<file path="src/rtl/uart_tx_bridge.sv">
// Byte FIFO feeding an 8N1 UART transmitter; the core pushes bytes with uart_we,
// and the FSM drains them back-to-back with no idle gap between frames.
module uart_tx_bridge #(
    parameter int CLK_DIV   = 868,
    parameter int FIFO_LOG2 = 4
) (
    input  logic                 clk,
    input  logic                 reset,
    input  logic                 uart_we,
    input  logic [31:0]          uart_dout,
    output logic                 txd,
    output logic                 busy,
    output logic [FIFO_LOG2:0]   fifo_count,
    output logic                 overflow
);
    localparam int DEPTH = 2 ** FIFO_LOG2;

    localparam logic [1:0] IDLE  = 2'd0;
    localparam logic [1:0] START = 2'd1;
    localparam logic [1:0] DATA  = 2'd2;
    localparam logic [1:0] STOP  = 2'd3;

    localparam logic [15:0]          BAUD_LAST  = 16'(CLK_DIV - 1);
    localparam logic [FIFO_LOG2:0]   FULL_COUNT = (FIFO_LOG2 + 1)'(DEPTH);
    localparam logic [FIFO_LOG2:0]   CNT_ONE    = (FIFO_LOG2 + 1)'(1);
    localparam logic [FIFO_LOG2-1:0] PTR_ONE    = FIFO_LOG2'(1);

    logic [7:0]           mem [DEPTH];
    logic [FIFO_LOG2-1:0] wr_ptr;
    logic [FIFO_LOG2-1:0] rd_ptr;
    logic [1:0]           state;
    logic [15:0]          baud_cnt;
    logic [2:0]           bit_idx;
    logic [7:0]           shift;
    logic                 baud_last;
    logic                 fifo_empty;
    logic                 fifo_full;
    logic                 pop;
    logic                 push;
    logic                 unused_dout_hi;

    assign unused_dout_hi = ^uart_dout[31:8];

    assign baud_last  = (baud_cnt == BAUD_LAST);
    assign fifo_empty = (fifo_count == '0);
    assign fifo_full  = (fifo_count == FULL_COUNT);
    // The FSM takes the head byte either from idle or on the last stop-bit cycle.
    assign pop  = !fifo_empty && ((state == IDLE) || ((state == STOP) && baud_last));
    // A simultaneous pop frees a slot, so a push into a full FIFO still lands.
    assign push = uart_we && (!fifo_full || pop);
    assign busy = (state != IDLE) || !fifo_empty;

    always_ff @(posedge clk) begin
        if (reset) begin
            wr_ptr     <= '0;
            rd_ptr     <= '0;
            fifo_count <= '0;
            overflow   <= 1'b0;
        end else begin
            if (push) wr_ptr <= wr_ptr + PTR_ONE;
            if (pop)  rd_ptr <= rd_ptr + PTR_ONE;
            case ({push, pop})
                2'b10:   fifo_count <= fifo_count + CNT_ONE;
                2'b01:   fifo_count <= fifo_count - CNT_ONE;
                default: ;
            endcase
            if (uart_we && !push) overflow <= 1'b1;
        end
    end

    always_ff @(posedge clk) begin
        if (push) mem[wr_ptr] <= uart_dout[7:0];
    end

    always_ff @(posedge clk) begin
        if (pop) begin
            shift <= mem[rd_ptr];
        end else if ((state == DATA) && baud_last) begin
            shift <= {1'b0, shift[7:1]};
        end
    end

    // txd is loaded with the level of the state being entered, so it is a pure flop output.
    always_ff @(posedge clk) begin
        if (reset) begin
            state    <= IDLE;
            baud_cnt <= '0;
            bit_idx  <= '0;
            txd      <= 1'b1;
        end else begin
            baud_cnt <= baud_last ? '0 : baud_cnt + 16'd1;
            case (state)
                IDLE: begin
                    baud_cnt <= '0;
                    if (pop) begin
                        state <= START;
                        txd   <= 1'b0;
                    end
                end
                START: begin
                    if (baud_last) begin
                        state   <= DATA;
                        bit_idx <= '0;
                        txd     <= shift[0];
                    end
                end
                DATA: begin
                    if (baud_last) begin
                        if (bit_idx == 3'd7) begin
                            state <= STOP;
                            txd   <= 1'b1;
                        end else begin
                            bit_idx <= bit_idx + 3'd1;
                            txd     <= shift[1];
                        end
                    end
                end
                STOP: begin
                    if (baud_last) begin
                        if (pop) begin
                            state <= START;
                            txd   <= 1'b0;
                        end else begin
                            state <= IDLE;
                            txd   <= 1'b1;
                        end
                    end
                end
                default: state <= IDLE;
            endcase
        end
    end
endmodule

</file>
<file path="config.mk">
export PLATFORM = asap7
export DESIGN_NAME = uart_tx_bridge
export DESIGN_NICKNAME = d
export VERILOG_FILES = /design/src/rtl/uart_tx_bridge.sv
export SDC_FILE = /design/constraint.sdc
export NUM_CORES = 1
export LEC_CHECK = 0
export ABC_AREA = 1
export BUFFER_PORTS_ARGS = -buffer_cell BUFx2_ASAP7_75t_R
export CAP_MARGIN = 20
export CORE_MARGIN = 1
export CORE_UTILIZATION = 30
export CORNER = WC
export CTS_BUF_LIST = BUFx4_ASAP7_75t_R
export CTS_CLUSTER_DIAMETER = 25
export DETAILED_ROUTE_END_ITERATION = 7
export GPL_ROUTABILITY_DRIVEN = 0
export GPL_TIMING_DRIVEN = 1
export PLACE_DENSITY = 0.47
export SLEW_MARGIN = 20
export SYNTH_ARGS = -nofsm -noshare
export SYNTH_HDL_FRONTEND = slang
export SYNTH_SLANG_ARGS = --single-unit
export TNS_END_PERCENT = 50
</file>
<file path="constraint.sdc">
# times in ps, capacitances in fF
create_clock -name clk -period 730 [get_ports clk]
set_clock_uncertainty 20 [all_clocks]
set_input_delay 73 -clock clk [delete_from_list [all_inputs] [get_ports clk]]
set_output_delay 73 -clock clk [all_outputs]
set_load 5 [all_outputs]
</file>
<file path="asap7_excerpts/config.mk">
# Some lines of asap7/config.mk
# A value set with ?= is a default, which the design's own settings replace.
export DONT_USE_CELLS          = *x1p*_ASAP7* *xp*_ASAP7*
export DONT_USE_CELLS          += SDF* ICG*
export IO_PLACER_H             ?= M4
export IO_PLACER_V             ?= M5
export MIN_ROUTING_LAYER       ?= M2
export MIN_CLK_ROUTING_LAYER   ?= M4
export MAX_ROUTING_LAYER       ?= M7
</file>
<file path="asap7_excerpts/tech.lef">
# Some lines of asap7/lef/asap7_tech_1x_201209.lef
LAYER M1
  TYPE ROUTING ;
  DIRECTION VERTICAL ;
  PITCH 0.036 ;
  WIDTH 0.018 ;
END M1
LAYER M2
  TYPE ROUTING ;
  DIRECTION HORIZONTAL ;
  WIDTH 0.018 ;
  PITCH 0.045 0.036 ;
END M2
LAYER M3
  TYPE ROUTING ;
  DIRECTION VERTICAL ;
  PITCH 0.036 ;
  WIDTH 0.018 ;
END M3
LAYER M4
  TYPE ROUTING ;
  DIRECTION HORIZONTAL ;
  PITCH 0.048 ;
  WIDTH 0.024 ;
END M4
LAYER M5
  TYPE ROUTING ;
  DIRECTION VERTICAL ;
  PITCH 0.048 ;
  WIDTH 0.024 ;
END M5
LAYER M6
  TYPE ROUTING ;
  DIRECTION HORIZONTAL ;
  PITCH 0.064 ;
  WIDTH 0.032 ;
END M6
LAYER M7
  TYPE ROUTING ;
  DIRECTION VERTICAL ;
  PITCH 0.064 ;
  WIDTH 0.032 ;
  TYPE ROUTING ;
  DIRECTION VERTICAL ;
END M7
# Some lines of asap7/lef/asap7sc7p5t_28_R_1x_220121a.lef
SITE asap7sc7p5t
  CLASS CORE ;
  SIZE 0.054 BY 0.270 ;
END asap7sc7p5t
</file>
<file path="asap7_excerpts/setRC.tcl">
# Some lines of asap7/setRC.tcl
# Resistance in kohm and capacitance in fF, per um of wire. Final timing uses extracted values instead.
set_layer_rc -layer M2 -resistance 4.62311E-02 -capacitance 1.84542E-01
set_layer_rc -layer M3 -resistance 3.63251E-02 -capacitance 1.53955E-01
set_layer_rc -layer M4 -resistance 2.03083E-02 -capacitance 1.89434E-01
set_layer_rc -layer M5 -resistance 1.93005E-02 -capacitance 1.71593E-01
set_layer_rc -layer M6 -resistance 1.18619E-02 -capacitance 1.76146E-01
set_layer_rc -layer M7 -resistance 1.25311E-02 -capacitance 1.47030E-01
set_wire_rc -signal -resistance 3.23151E-02 -capacitance 1.73323E-01
set_wire_rc -clock -resistance 5.13971E-02 -capacitance 1.44549E-01
</file>
<file path="asap7_excerpts/cells.lib">
/* An excerpt, not the whole library; the values are those that the flow read. It holds, for a
   selection of cell families, the type with the most instances after synthesis of the first run.
   Some cells of the worst setup path after layout of the first run are included. Some of that
   path's arcs have their delay table, in full. Further tables are examples, with their first few
   index points only. All files have the units and conditions of the first. Everything else is left
   out. */
/* asap7/lib/NLDM/asap7sc7p5t_AO_RVT_SS_nldm_211120.lib.gz */
library (asap7sc7p5t_AO_RVT_SS_nldm_211120) {
  delay_model : table_lookup;
  capacitive_load_unit (1,ff);
  leakage_power_unit : "1pW";
  time_unit : "1ps";
  voltage_unit : "1V";
  input_threshold_pct_fall : 50;
  input_threshold_pct_rise : 50;
  nom_temperature : 100;
  nom_voltage : 0.63;
  output_threshold_pct_fall : 50;
  output_threshold_pct_rise : 50;
  slew_lower_threshold_pct_fall : 10;
  slew_lower_threshold_pct_rise : 10;
  slew_upper_threshold_pct_fall : 90;
  slew_upper_threshold_pct_rise : 90;
  operating_conditions (PVT_0P63V_100C) {
    process : 1;
    temperature : 100;
    voltage : 0.63;
  }
  power_lut_template (power_template_7x7_x1) {
    variable_1 : input_transition_time;
    variable_2 : total_output_net_capacitance;
  }
  cell (AO21x1_ASAP7_75t_R) {
    area : 0.08748;
    leakage_power () {
      value : 1595.57;
    }
    pin (Y) {
      direction : output;
      function : "(A1 * A2) + (B)";
      internal_power () {
        related_pin : "B";
        when : "(!A1 * !A2)";
        rise_power (power_template_7x7_x1) {
          index_1 ("5, 10, 20");
          index_2 ("0.72, 1.44");
          values ( \
            "0.0825674, 0.085276", \
            "0.0801757, 0.0829891", \
            "0.0757783, 0.0782676" \
          );
        }
      }
    }
    pin (A1) {
      direction : input;
      capacitance : 0.514506;
    }
    pin (A2) {
      direction : input;
      capacitance : 0.528252;
    }
    pin (B) {
      direction : input;
      capacitance : 0.529141;
    }
  }
}
/* asap7/lib/NLDM/asap7sc7p5t_INVBUF_RVT_SS_nldm_220122.lib.gz */
library (asap7sc7p5t_INVBUF_RVT_SS_nldm_211120) {
  cell (INVx1_ASAP7_75t_R) {
    area : 0.04374;
    leakage_power () {
      value : 707.158;
    }
    pin (Y) {
      direction : output;
      function : "!A";
    }
    pin (A) {
      direction : input;
      capacitance : 0.578766;
    }
  }
}
/* asap7/lib/NLDM/asap7sc7p5t_OA_RVT_SS_nldm_211120.lib.gz */
library (asap7sc7p5t_OA_RVT_SS_nldm_211120) {
  cell (OAI21x1_ASAP7_75t_R) {
    area : 0.11664;
    leakage_power () {
      value : 1909.21;
    }
    pin (Y) {
      direction : output;
      function : "(!A1 * !A2) + (!B)";
    }
    pin (A1) {
      direction : input;
      capacitance : 1.02824;
    }
    pin (A2) {
      direction : input;
      capacitance : 0.874367;
    }
    pin (B) {
      direction : input;
      capacitance : 1.16756;
    }
  }
}
/* asap7/lib/NLDM/asap7sc7p5t_SEQ_RVT_SS_nldm_220123.lib */
library (asap7sc7p5t_SEQ_RVT_SS_nldm_220123) {
  lu_table_template (delay_template_7x7) {
    variable_1 : input_net_transition;
    variable_2 : total_output_net_capacitance;
  }
  power_lut_template (passive_power_template_7x1) {
    variable_1 : input_transition_time;
  }
  cell (DFFHQNx1_ASAP7_75t_R) {
    area : 0.2916;
    leakage_power () {
      value : 3148.24;
    }
    pin (QN) {
      direction : output;
      function : "IQN";
      timing () {
        related_pin : "CLK";
        timing_sense : non_unate;
        timing_type : rising_edge;
        cell_fall (delay_template_7x7) {
          index_1 ("5, 10, 20, 40, 80, 160, 320");
          index_2 ("0.72, 1.44, 2.88, 5.76, 11.52, 23.04, 46.08");
          values ( \
            "68.9433, 77.2515, 90.3294, 109.369, 140.568, 197.644, 309.42", \
            "70.7562, 79.0601, 92.1511, 111.196, 142.39, 199.458, 311.233", \
            "74.375, 82.6789, 95.7604, 114.813, 145.952, 203.077, 314.854", \
            "81.2066, 89.5065, 102.591, 121.647, 152.842, 209.916, 321.694", \
            "91.8459, 100.137, 113.216, 132.27, 163.476, 220.554, 332.333", \
            "106.723, 115.02, 128.135, 147.19, 178.431, 235.508, 347.295", \
            "127.73, 135.986, 149.019, 168.13, 199.333, 256.593, 368.331" \
          );
        }
      }
    }
    pin (CLK) {
      direction : input;
      capacitance : 0.446638;
      internal_power () {
        when : "(!D * !QN)";
        fall_power (passive_power_template_7x1) {
          index_1 ("5, 10");
          values ( \
            "0.451302, 0.449199" \
          );
        }
      }
    }
    pin (D) {
      direction : input;
      capacitance : 0.524726;
    }
    ff (IQN,IQNN) {
      clocked_on : "CLK";
      next_state : "!D";
    }
  }
}
/* asap7/lib/NLDM/asap7sc7p5t_SIMPLE_RVT_SS_nldm_211120.lib.gz */
library (asap7sc7p5t_SIMPLE_RVT_SS_nldm_211120) {
  lu_table_template (delay_template_7x7_x1) {
    variable_1 : input_net_transition;
    variable_2 : total_output_net_capacitance;
  }
  cell (NAND2x1_ASAP7_75t_R) {
    area : 0.08748;
    leakage_power () {
      value : 1019.9;
    }
    pin (Y) {
      direction : output;
      function : "(!A) + (!B)";
    }
    pin (A) {
      direction : input;
      capacitance : 0.924899;
    }
    pin (B) {
      direction : input;
      capacitance : 0.924444;
    }
  }
  cell (NAND2x2_ASAP7_75t_R) {
    area : 0.1458;
    pin (Y) {
      direction : output;
      function : "(!A) + (!B)";
      timing () {
        related_pin : "B";
        timing_sense : negative_unate;
        timing_type : combinational;
        cell_fall (delay_template_7x7_x1) {
          index_1 ("5, 10, 20, 40, 80, 160, 320");
          index_2 ("1.44, 2.88, 5.76, 11.52, 23.04, 46.08, 92.16");
          values ( \
            "9.21725, 12.5291, 18.8597, 31.5327, 56.8302, 107.383, 208.435", \
            "10.9259, 14.2181, 20.6181, 33.2933, 58.5774, 109.14, 210.276", \
            "13.8464, 17.4987, 23.9014, 36.5206, 61.8647, 112.314, 213.24", \
            "17.7914, 22.8616, 30.7435, 43.6297, 68.6859, 118.899, 220.046", \
            "22.7876, 29.7979, 40.5806, 56.8389, 82.6323, 133.082, 233.875", \
            "28.6457, 38.2814, 53.3869, 76.0284, 109.18, 160.204, 261.808", \
            "35.0724, 48.1338, 69.0959, 100.11, 145.149, 214.26, 319.426" \
          );
        }
      }
    }
    pin (A) {
      direction : input;
      capacitance : 1.79122;
    }
    pin (B) {
      direction : input;
      capacitance : 1.91095;
    }
  }
  cell (NOR2x2_ASAP7_75t_R) {
    area : 0.1458;
    pin (Y) {
      direction : output;
      function : "(!A * !B)";
      timing () {
        related_pin : "A";
        timing_sense : negative_unate;
        timing_type : combinational;
        cell_rise (delay_template_7x7_x1) {
          index_1 ("5, 10, 20, 40, 80, 160, 320");
          index_2 ("1.44, 2.88, 5.76, 11.52, 23.04, 46.08, 92.16");
          values ( \
            "13.8125, 18.4854, 27.7118, 46.0652, 82.7223, 156.005, 302.514", \
            "15.4182, 20.1236, 29.3845, 47.7705, 84.4454, 157.737, 304.25", \
            "18.1916, 22.9273, 32.2233, 50.6176, 87.362, 160.612, 307.13", \
            "21.93, 27.5243, 37.4009, 55.7783, 92.4394, 165.945, 312.416", \
            "26.4577, 33.5723, 45.5612, 66.0357, 102.86, 176.222, 322.419", \
            "30.943, 40.4362, 55.9576, 81.1861, 122.579, 196.079, 342.571", \
            "34.2007, 47.1207, 68.312, 101.041, 152.147, 235.836, 381.872" \
          );
        }
      }
    }
    pin (A) {
      direction : input;
      capacitance : 1.81013;
    }
    pin (B) {
      direction : input;
      capacitance : 1.92722;
    }
  }
}
</file>
-- Use of the excerpt's cells after synthesis of the first run
- instances and area (library cell ; count ; total area (um2)):
    AO21x1 ; 243 ; 21.258
    DFFHQNx1 ; 176 ; 51.322
    NAND2x1 ; 130 ; 11.372
    OAI21x1 ; 75 ; 8.748
    INVx1 ; 63 ; 2.756
    NAND2x2 ; 7 ; 1.021
    NOR2x2 ; 5 ; 0.729
    other types (26) ; 290 ; 28.081
    total ; 989 ; 125.286

-- Slew, load and delay along the final worst setup path of the first run
Extracted parasitics: loads include the wires, and delays are computed at the effective capacitance, not at the whole load.
- path type: reg2reg
- launch clock arrival: 115.8 ps
- arcs (library cell ; arc ; edge in and out ; wire delay to the input (ps) ; slew at the input (ps) ; fanout ; output load (fF) ; arc delay (ps)):
    DFFHQNx1 ; CLK->QN ; rise->fall ; 0.0 ; 41.0 ; 3 ; 3.27 ; 105.3
    NOR2x2 ; A->Y ; fall->rise ; 0.3 ; 59.4 ; 6 ; 5.52 ; 40.1
    INVx3 ; A->Y ; rise->fall ; 0.8 ; 56.0 ; 3 ; 2.70 ; 21.5
    NOR2x1 ; B->Y ; fall->rise ; 0.1 ; 22.6 ; 1 ; 0.98 ; 18.8
    NAND2x1 ; B->Y ; rise->fall ; 0.1 ; 23.5 ; 1 ; 0.93 ; 15.5
    OAI21x1 ; A2->Y ; fall->rise ; 0.1 ; 16.4 ; 6 ; 6.63 ; 55.3
    NAND2x2 ; B->Y ; rise->fall ; 0.6 ; 107.0 ; 2 ; 2.55 ; 30.8
    NAND2x2 ; B->Y ; fall->rise ; 0.2 ; 36.7 ; 2 ; 2.96 ; 28.6
    NAND2x2 ; B->Y ; rise->fall ; 0.2 ; 36.5 ; 9 ; 10.23 ; 37.8
    NOR2x1 ; B->Y ; fall->rise ; 2.9 ; 59.7 ; 3 ; 3.01 ; 43.0
    AND2x4 ; B->Y ; rise->rise ; 0.2 ; 58.7 ; 35 ; 25.50 ; 75.4
    NAND2x1 ; B->Y ; rise->fall ; 11.4 ; 110.7 ; 8 ; 9.39 ; 81.3
    OAI21x1 ; A2->Y ; fall->rise ; 1.6 ; 117.7 ; 1 ; 0.65 ; 31.3
- arrival: 718.9 ps
- required time: 800.2 ps
- path slack: 81.4 ps

==> flow_summary.ini, run 1 <==
[sta]
period_minus_slack_ps = 648.6
rsz0062_at_grt = no
tns_ps = 0
final-setup-viol-count = 0
final_hold_viol_count = 0
fmax_mhz = 1542
maxSlewViolCount = 0
post-route-period-util_pct = 88.85
worstMarginPinSlew_ps = 236.5
final.setup.worst_slack_ps = 81.37
relSlewSlack_pct = 26.10

[routing]
final_antenna_net_count = 0
first_iter_violations = 124
avgViaCountPerCell = 7.275
routed_wl_microns = 2787
drc = 0
dr.pass1.iters = 3
wire_per_inst_microns = 2.407
vias = 8424

[power_and_ir_drop]
peakVddDrop_mv = 1.468
p_leak_uw = 1.512
cellPowerDensity_nw_per_um2 = 6019

[critical_path]
cp.required_ps = 800
cp_slowest_stage_delay_ps = 105
cp.depth = 12
cp_common_cell = NAND2x2
rr_worst_depth = 12
crit_buf_inv = 1
path_class = register to register
critPathLaunchType = register
worstPathArrival_ps = 719
end_kind = register
slowest_stage = DFFHQNx1
crit_path_max_fanout = 35
cp_top_family = simple AND/OR/NAND/NOR gates
worstPathCellList = NOR2x2, INVx3, NOR2x1, NAND2x1, OAI21x1, NAND2x2, NAND2x2, NAND2x2, NOR2x1, AND2x4, NAND2x1, OAI21x1

[floorplanning]
row_count = 75
die_height_microns = 22.44
die-width_microns = 22.44
ioPinCount = 43
die_area_sq_um = 503.3
start_util_pct = 30.39
coreArea_sq_um = 412.3

[run]
drv_cap = 0

[hold_path]
hp-class = input port to register
hold-path-cell-count = 4

[cells_and_area]
area_growth_pct = 5.027
diodes = 0
drive_above_1_share_pct = 17.26
nFillCells = 1957
layout.nets = 1032

[clock_network]
cts_setup_buffers = 0
cts_sinks = 176
cts_buffers = 17
cts_tree = built
ctsResizeCount = 0
cts_buffer_depth = 2
htree_levels = 4
clock_latency_ps = 117
cts.reportedPaths.clkPinSlew_ps = 42
cts-root-buf = BUFx4

[logic_synthesis]
yosysMostFrequentCell = AO21x1
synth_area_leader_cell = DFFHQNx1
async_reset_ff_share_pct = 0
postSynthCellCount = 989
yosysWarnings = 1
syn_nets = 1025
netlist_top_cells_area = DFFHQNx1 41%, AO21x1 17%, NAND2x1 9.1%
ys_seq_elements = 176
yosysUniqueCellTypes = 33
postSynthAreaPerCell_sq_um = 0.1267
synthesis.area_sq_um = 125.3
synth_top_area_share_pct = 40.96
yosysSeqAreaShare_pct = 40.96
synth_common_cells = 243 x AO21x1, 176 x DFFHQNx1, 130 x NAND2x1
ys.flop_type = DFFHQNx1

[global_route]
grt_remaining_overflow = 0
grt_max_degree = 39
grt_pass1_vias = 7721
grt_pass1_wl_microns = 4239
groute.usage.overall_pct = 6.778

[placement]
detailed_place_hpwl_microns = 1777
pre_cts_slack_ps = 88.84
io_buffer_count = 18

[status]
outcome = completed
-- registers in the layout, indices dropped and copies added, names as in the netlist, named ones only --
signal	cells
shift	8
baud_cnt	16
mem	128
bit_idx	3
rd_ptr	4
fifo_count	5
state	2
txd	1
wr_ptr	4
overflow	1
-- power by group --
| part | total, uW | switching, uW | internal (uW) |
|---|---|---|---|
| clock network | 121 | 76.1 | 45.1 |
| registers | 337 | 32.7 | 304 |
| logic | 334 | 175 | 158 |
-- area by class of cell --
| class | instances | area (sq um) | share of cell area, % |
|---|---|---|---|
| Timing Repair Buffer | 51 | 3.907 | 2.970 |
| Multi-Input combinational cell | 684 | 66.11 | 50.24 |
| Sequential cell | 176 | 51.37 | 39.04 |
| Clock inverter | 9 | 0.5832 | 0.4432 |
| Clock buffer | 22 | 2.245 | 1.706 |
| Inverter | 66 | 3.003 | 2.283 |
| Tap cell | 150 | 4.374 | 3.324 |
-- worst min-delay path: stages --
cell,delay (ps)
BUFx2,23
BUFx2,40
NAND2x2,23
OAI21x1,13
-- stage by stage --
stage               area, sq um  std cells  hold WS, ps  util, %  total power [uW]
global placement          127.5       1111        55.36    30.93             681.4
global route              131.6       1158       0.1164    31.92             823.6
finish                    131.6       1158        9.795    31.92             792.0
CTS                       131.1       1152       0.9195    31.79             796.5
detailed placement        127.5       1111        55.45    30.93             681.2
floorplan                 125.3        989        52.61        -             635.2
-- layout by cell type, fill, tap and decap left out, drive strengths merged, types with 3 or more instances in the layout --
cell / n
AO21: 243
DFFHQN: 176
NAND2: 137
OAI21: 75
INV: 75
BUF: 73
OR3: 50
OA21: 40
NOR2: 32
AOI21: 30
AND3: 25
AND2: 21
OA211: 7
NAND3: 5
XOR2: 4
AO22: 3
-- timing repair --
| action | 4_1_cts | 5_1_grt |
|---|---|---|
| hold endpoints to repair | 46 | 9 |
| endpoints found under the setup margin | 0 | 0 |
| hold buffers | 10 | 4 |
-- layer usage --
layer / GRT usage, % / routed length, microns / vias up / part of all wire, %
M7: 0 / 0 / - / 0
M3: 13.47 / 1356 / 236 / 49
M4: 1.244 / 110 / 37 / 3.9
M5: 1.619 / 50 / 0 / 1.8
M1: - / - / 3373 / -
M2: 16.62 / 1269 / 4778 / 46
M6: 0 / 0 / 0 / 0
-- cells by family after synthesis --
logic type	Yosys count	share of synthesized area (%)
adders and majority gates	1	0.1629
AOI/OAI and AO/OA	405	31.90
buffers and inverters	129	6.273
DFF	176	40.96
and+or+nand+nor	274	20.19
xor gates and xnor gates	4	0.5120
-- final timing paths --
| check | start | endpoint | slack, ps |
|---|---|---|---|
| setup / recovery | baud_cnt[0] | mem[4][1] | 81 |
| hold / removal | uart_dout[6] | mem[11][6] | 10 |
| setup reg to reg | baud_cnt[0] | mem[4][1] | 81 |
| hold reg to reg | mem[11][6] | mem[11][6] | 55 |
No activity file was read; power rests on OpenSTA's default activity.
==> inputs of run 2 (changes only) <==
- ABC_AREA: 1 -> default
- REMOVE_ABC_BUFFERS: default -> 1
==> flow_summary.ini, run 2 <==
[status]
outcome = completed

[critical_path]
path_class = register to register
reg2reg_setup_slack_ps = 120
crit_path_start = baud_cnt[7]
cp.required_ps = 802
critPathLaunchType = register
rr_worst_depth = 10
r2r-end = fifo_count[4]
end_kind = register
endpoint = fifo_count[4]
regToRegStartpoint = baud_cnt[7]
crit_path_max_fanout = 6
worstPathArrival_ps = 682

[routing]
first_iter_violations = 139
dr.pass1.iters = 3
avgViaCountPerCell = 6.963
wl_m2_microns = 1207
wire_per_inst_microns = 2.271
vias = 7611
dr_wl_m3_microns = 1157
final_antenna_net_count = 0
routed_wl_microns = 2482
drc = 0
dr_wl_m4_microns = 88

[clock_network]
cts_sinks = 176
cts_buffer_depth = 2
cts_setup_buffers = 0
cts_tree = built
cts_buffers = 17
ctsResizeCount = 0
clock_latency_ps = 116
cts.reportedPaths.clkPinSlew_ps = 43
cts-root-buf = BUFx4
htree_levels = 4

[logic_synthesis]
ys_seq_elements = 176
synth_common_cells = 176 x DFFHQNx1, 139 x AO21x1, 115 x NOR2x1
synth_top_area_share_pct = 41.57
yosysMostFrequentCell = DFFHQNx1
yosysWarnings = 1
postSynthAreaPerCell_sq_um = 0.1305
synthesis.area_sq_um = 123.5
ys.flop_type = DFFHQNx1
netlist_top_cells_area = DFFHQNx1 42%, AO21x1 9.8%, NOR2x1 8.1%
async_reset_ff_share_pct = 0
postSynthCellCount = 946
yosysSeqAreaShare_pct = 41.57
synth_area_leader_cell = DFFHQNx1
yosysUniqueCellTypes = 39

[cells_and_area]
layout_commonest_cell = DFFHQNx1
drive_above_1_share_pct = 30.05
layout.nets = 968
regMostFlops = mem
area_growth_pct = 3.284
nFillCells = 1883
reg.largest.list = mem x128, baud_cnt x16, shift x8
fin_util_pct = 31.52
diodes = 0
largest_register_ffs = 128
layout_common_cells = 174 x DFFHQNx1, 139 x AO21x1, 115 x NOR2x1

[hold_path]
hp-class = input port to register
hp-start = uart_dout[3]

[sta]
maxSlewViolCount = 0
post-route-period-util_pct = 83.62
worstMarginPinSlew_ps = 214.5
fmax_mhz = 1638
period_minus_slack_ps = 610.4
relSlewSlack_pct = 32.97
rsz0062_at_grt = no
final-setup-viol-count = 0
final_hold_viol_count = 0

[global_route]
groute.usage.overall_pct = 6.055
grt_pass1_wl_microns = 3772
grt_remaining_overflow = 0
grt_max_degree = 87
grt_pass1_vias = 6860

[floorplanning]
row_count = 74
die_area_sq_um = 496.7
start_util_pct = 30.52
coreArea_sq_um = 404.6
ioPinCount = 43
die_height_microns = 22.29
die-width_microns = 22.29

[run]
drv_cap = 0

[placement]
detailed_place_hpwl_microns = 1520
io_buffer_count = 18

[power_and_ir_drop]
cellPowerDensity_nw_per_um2 = 5973
fin_total_pwr_uw = 761.6
peakVddDrop_mv = 2.808
p_leak_uw = 1.539
-- run 2: critical path, stage by stage (launching register included) --
cell      delay (ps)
DFFHQNx1         106
AND4x2            60
AND3x1            57
AO21x2            53
AND3x1            53
FAx1              54
OR4x1             68
INVx1             19
AOI22x1           18
XNOR2x2           50
AND2x2            28
-- run 2: worst min-delay path by stage --
stage | cells after the start | to | slack, ps
floorplan | 1 | state[0] | 44
global placement | 1 | bit_idx[2] | 65
detailed placement | 1 | bit_idx[2] | 63
CTS | 2 | mem[9][5] | 1
global route | 2 | mem[0][3] | 0.7
finish | 2 | mem[8][3] | 11
-- run 2: layout make-up --
class | instances | area, sq um | area share, %
inverters | 49 | 2.172 | 1.704
repair buffers | 40 | 3.295 | 2.584
multi-input cells | 648 | 63.12 | 49.50
flip-flops and latches | 176 | 51.37 | 40.28
well taps | 148 | 4.316 | 3.384
clock buffers | 19 | 1.939 | 1.521
clock inverters | 13 | 1.312 | 1.029
-- run 2: what timing repair did --
action / CTS / global route
hold endpoints to repair: 25 / 29
hold buffers: 7 / 3
endpoints found under the setup margin: 0 / 0
-- run 2: where the power goes --
group / leakage, uW / switching, uW / total [uW] / internal [uW]
clock network: 0.0488 / 82.1 / 126 / 43.6
logic: 0.938 / 142 / 295 / 152
registers: 0.552 / 35.2 / 341 / 306
total: 1.54 / 259 / 762 / 501
-- run 2: cell families (layout without fill, tap and decap cells) --
group           Yosys count  count (layout)  share of synthesized area (%)
xor+xnor                  9               9                          1.169
buf+inv                 122             121                          7.310
flops                   176             176                          41.57
compound gates          292             292                          23.89
simple gates            346             346                          25.90
fa+ha+maj                 1               1                         0.1653
-- run 2: per-stage QoR --
stage	hold WS, ps	cell area (sq um)	setup TNS [ps]	std cells	worst slack, ps
4_1_cts	1.266	127.3	0	1090	115.5
3_5_place_dp	63.09	123.5	0	1051	127.4
6_report	10.74	127.5	0	1093	119.6
5_1_grt	0.6796	127.5	0	1093	98.07
2_1_floorplan	44.32	116.6	-2391	873	-341.6
3_3_place_gp	64.77	123.1	0	1047	122.4
-- run 2: layer usage --
layer / up-vias / share of wire (%) / global-route usage (%)
M7: - / 0 / 0
M6: 0 / 0 / 0
M5: 0 / 1.1 / 1.190
M4: 13 / 3.5 / 1.534
M3: 160 / 47 / 11.62
M2: 4283 / 49 / 15.10
M1: 3155 / - / -
==> inputs of run 3 (changes only) <==
- PLACE_DENSITY: 0.47 -> 0.49
- clock period: 730 -> 557 ps (I/O delays scaled with it)
==> flow_summary.ini, run 3 (synthesis gave the netlist of run 2 again) <==
[power_and_ir_drop]
pwr-share-clk_pct = 16.4
p_leak_uw = 1.701
peakVddDrop_mv = 2.022
switchingPower_uw = 339.7
fin_total_pwr_uw = 1011
seqPwrFrac_pct = 43.6
comb_power_share_pct = 40.1
p_int_uw = 669.9
cellPowerDensity_nw_per_um2 = 7617
swShare_pct = 33.59

[cells_and_area]
diodes = 0
layout_commonest_cell = DFFHQNx1
multiInputGateArea_sq_um = 63.13
reg.largest.list = mem x128, baud_cnt x16, shift x8
layout.nets = 1028
drive_above_1_share_pct = 34.23
nFillCells = 1884
layout_common_cells = 174 x DFFHQNx1, 139 x AO21x1, 115 x NOR2x1
area.sequential_sq_um = 51.37
regMostFlops = mem
largest_register_ffs = 128
area_growth_pct = 7.534
fin_util_pct = 32.81

[clock_network]
cts_buffer_depth = 2
cts.reportedPaths.clkPinSlew_ps = 44
cts-root-buf = BUFx4
htree_levels = 4
cts_sinks = 176
cts_tree = built
cts_buffers = 17
clock_latency_ps = 118

[sta]
rsz0062_at_grt = yes
fmax_mhz = 1845
post-route-period-util_pct = 97.32
final_hold_viol_count = 0
period_minus_slack_ps = 542.1
final-setup-viol-count = 0
holdWs_ps = 7.576
maxSlewViolCount = 0
relSlewSlack_pct = 34.48
worstMarginPinSlew_ps = 209.7

[routing]
drc = 0
vias = 7888
first_iter_violations = 135
avgViaCountPerCell = 6.841
routed_wl_microns = 2472
dr.pass1.iters = 4
wire_per_inst_microns = 2.144
final_antenna_net_count = 0

[critical_path]
critPathLaunchType = register
cp_top_family = simple AND/OR/NAND/NOR gates
regToRegStartpoint = baud_cnt[0]
crit_buf_inv = 0
end_kind = register
worstPathArrival_ps = 618
cp.required_ps = 633
cp_slowest_stage_delay_ps = 110
worstPathCellList = OR5x1, OR5x2, OR3x1, OR3x1, OR2x2, XOR2x2, AND2x4
crit_path_start = baud_cnt[0]
slowest_stage = DFFHQNx1
cp_common_cell = OR3x1
path_class = register to register
crit_path_max_fanout = 5

[status]
outcome = completed

[hold_path]
hp-class = input port to register
hp-start = reset

[global_route]
grt_pass1_wl_microns = 3815
grt_pass1_vias = 7163
groute.usage.overall_pct = 6.064
grt_remaining_overflow = 0
grt_max_degree = 54

[run]
drv_cap = 0

[placement]
detailed_place_hpwl_microns = 1639
io_buffer_count = 18

[floorplanning]
die-width_microns = 22.29
die_area_sq_um = 496.7
ioPinCount = 43
die_height_microns = 22.29
row_count = 74
coreArea_sq_um = 404.6
start_util_pct = 30.52
==> run 3: changes by cell type in the layout (fill, tap and decap cells not counted) <==
cell          delta
BUFx3            +8
CKINVDCx5p33     -1
INVx6            +1
INVx1            +1
BUFx2           +40
INVx2            -1
BUFx6f          +15
AND3x1           -1
BUFx5            -1
BUFx4f           -2
AND3x2           +1
==> run 3: cell type report <==
| cell class | count | area share, % |
|---|---|---|
| clock inverters | 13 | 0.8346 |
| well taps | 148 | 3.251 |
| repair buffers | 100 | 6.589 |
| multi-input cells | 648 | 47.55 |
| inverters | 49 | 1.625 |
| clock buffers | 19 | 1.461 |
| flip-flops and latches | 176 | 38.69 |
==> run 3: power by group through the flow <==
| stage | logic [uW] | clock network, uW | registers (uW) |
|---|---|---|---|
| after floorplan | 313 | 0 | 475 |
| after global placement | 404 | 0 | 454 |
| after detailed placement | 404 | 0 | 454 |
| after CTS | 406 | 171 | 441 |
| after global routing | 428 | 178 | 445 |
| final | 405 | 165 | 441 |
==> run 3: stage by stage <==
stage                     TNS (ps)  cells  setup slack [ps]  instance area (sq um)
after floorplan              -3858    873            -514.6                  116.6
after global placement           0   1109             13.76                  128.8
after detailed placement         0   1109             14.72                  128.8
after CTS                        0   1151             8.318                  132.6
after global routing        -2.176   1153            -2.176                  132.8
final                            0   1153             14.93                  132.8
==> run 3: worst reg2reg max path: stages, from the launching register on <==
cell and delay [ps]:
DFFHQNx1 110, OR5x1 77, OR5x2 91, OR3x1 53, OR3x1 52, OR2x2 41, XOR2x2 51, AND2x4 26
==> run 3: path summary, 6_finish.rpt <==
kind	to	slack [ps]	cells past startpoint
worst max-delay path	baud_cnt[15]	15	7
worst min-delay path	state[0]	8	4
worst max register to register	baud_cnt[15]	15	7
worst min register to register	bit_idx[2]	71	1
==> run 3: per-layer routing <==
metal	track usage (%)	routed length (microns)	share of wire (%)	up-vias
M7	0	0	0	-
M6	0	0	0	0
M5	1.230	29	1.2	0
M4	1.472	98	4.0	15
M3	11.17	1109	45	184
M2	15.71	1235	50	4414
M1	-	-	-	3275
==> run 3: repair_timing <==
action,in CTS,in global routing
hold buffers,10,0
endpoints found under the hold margin,133,0
setup buffers,0,2
gates resized for setup,0,1
endpoints found under the setup margin,0,2
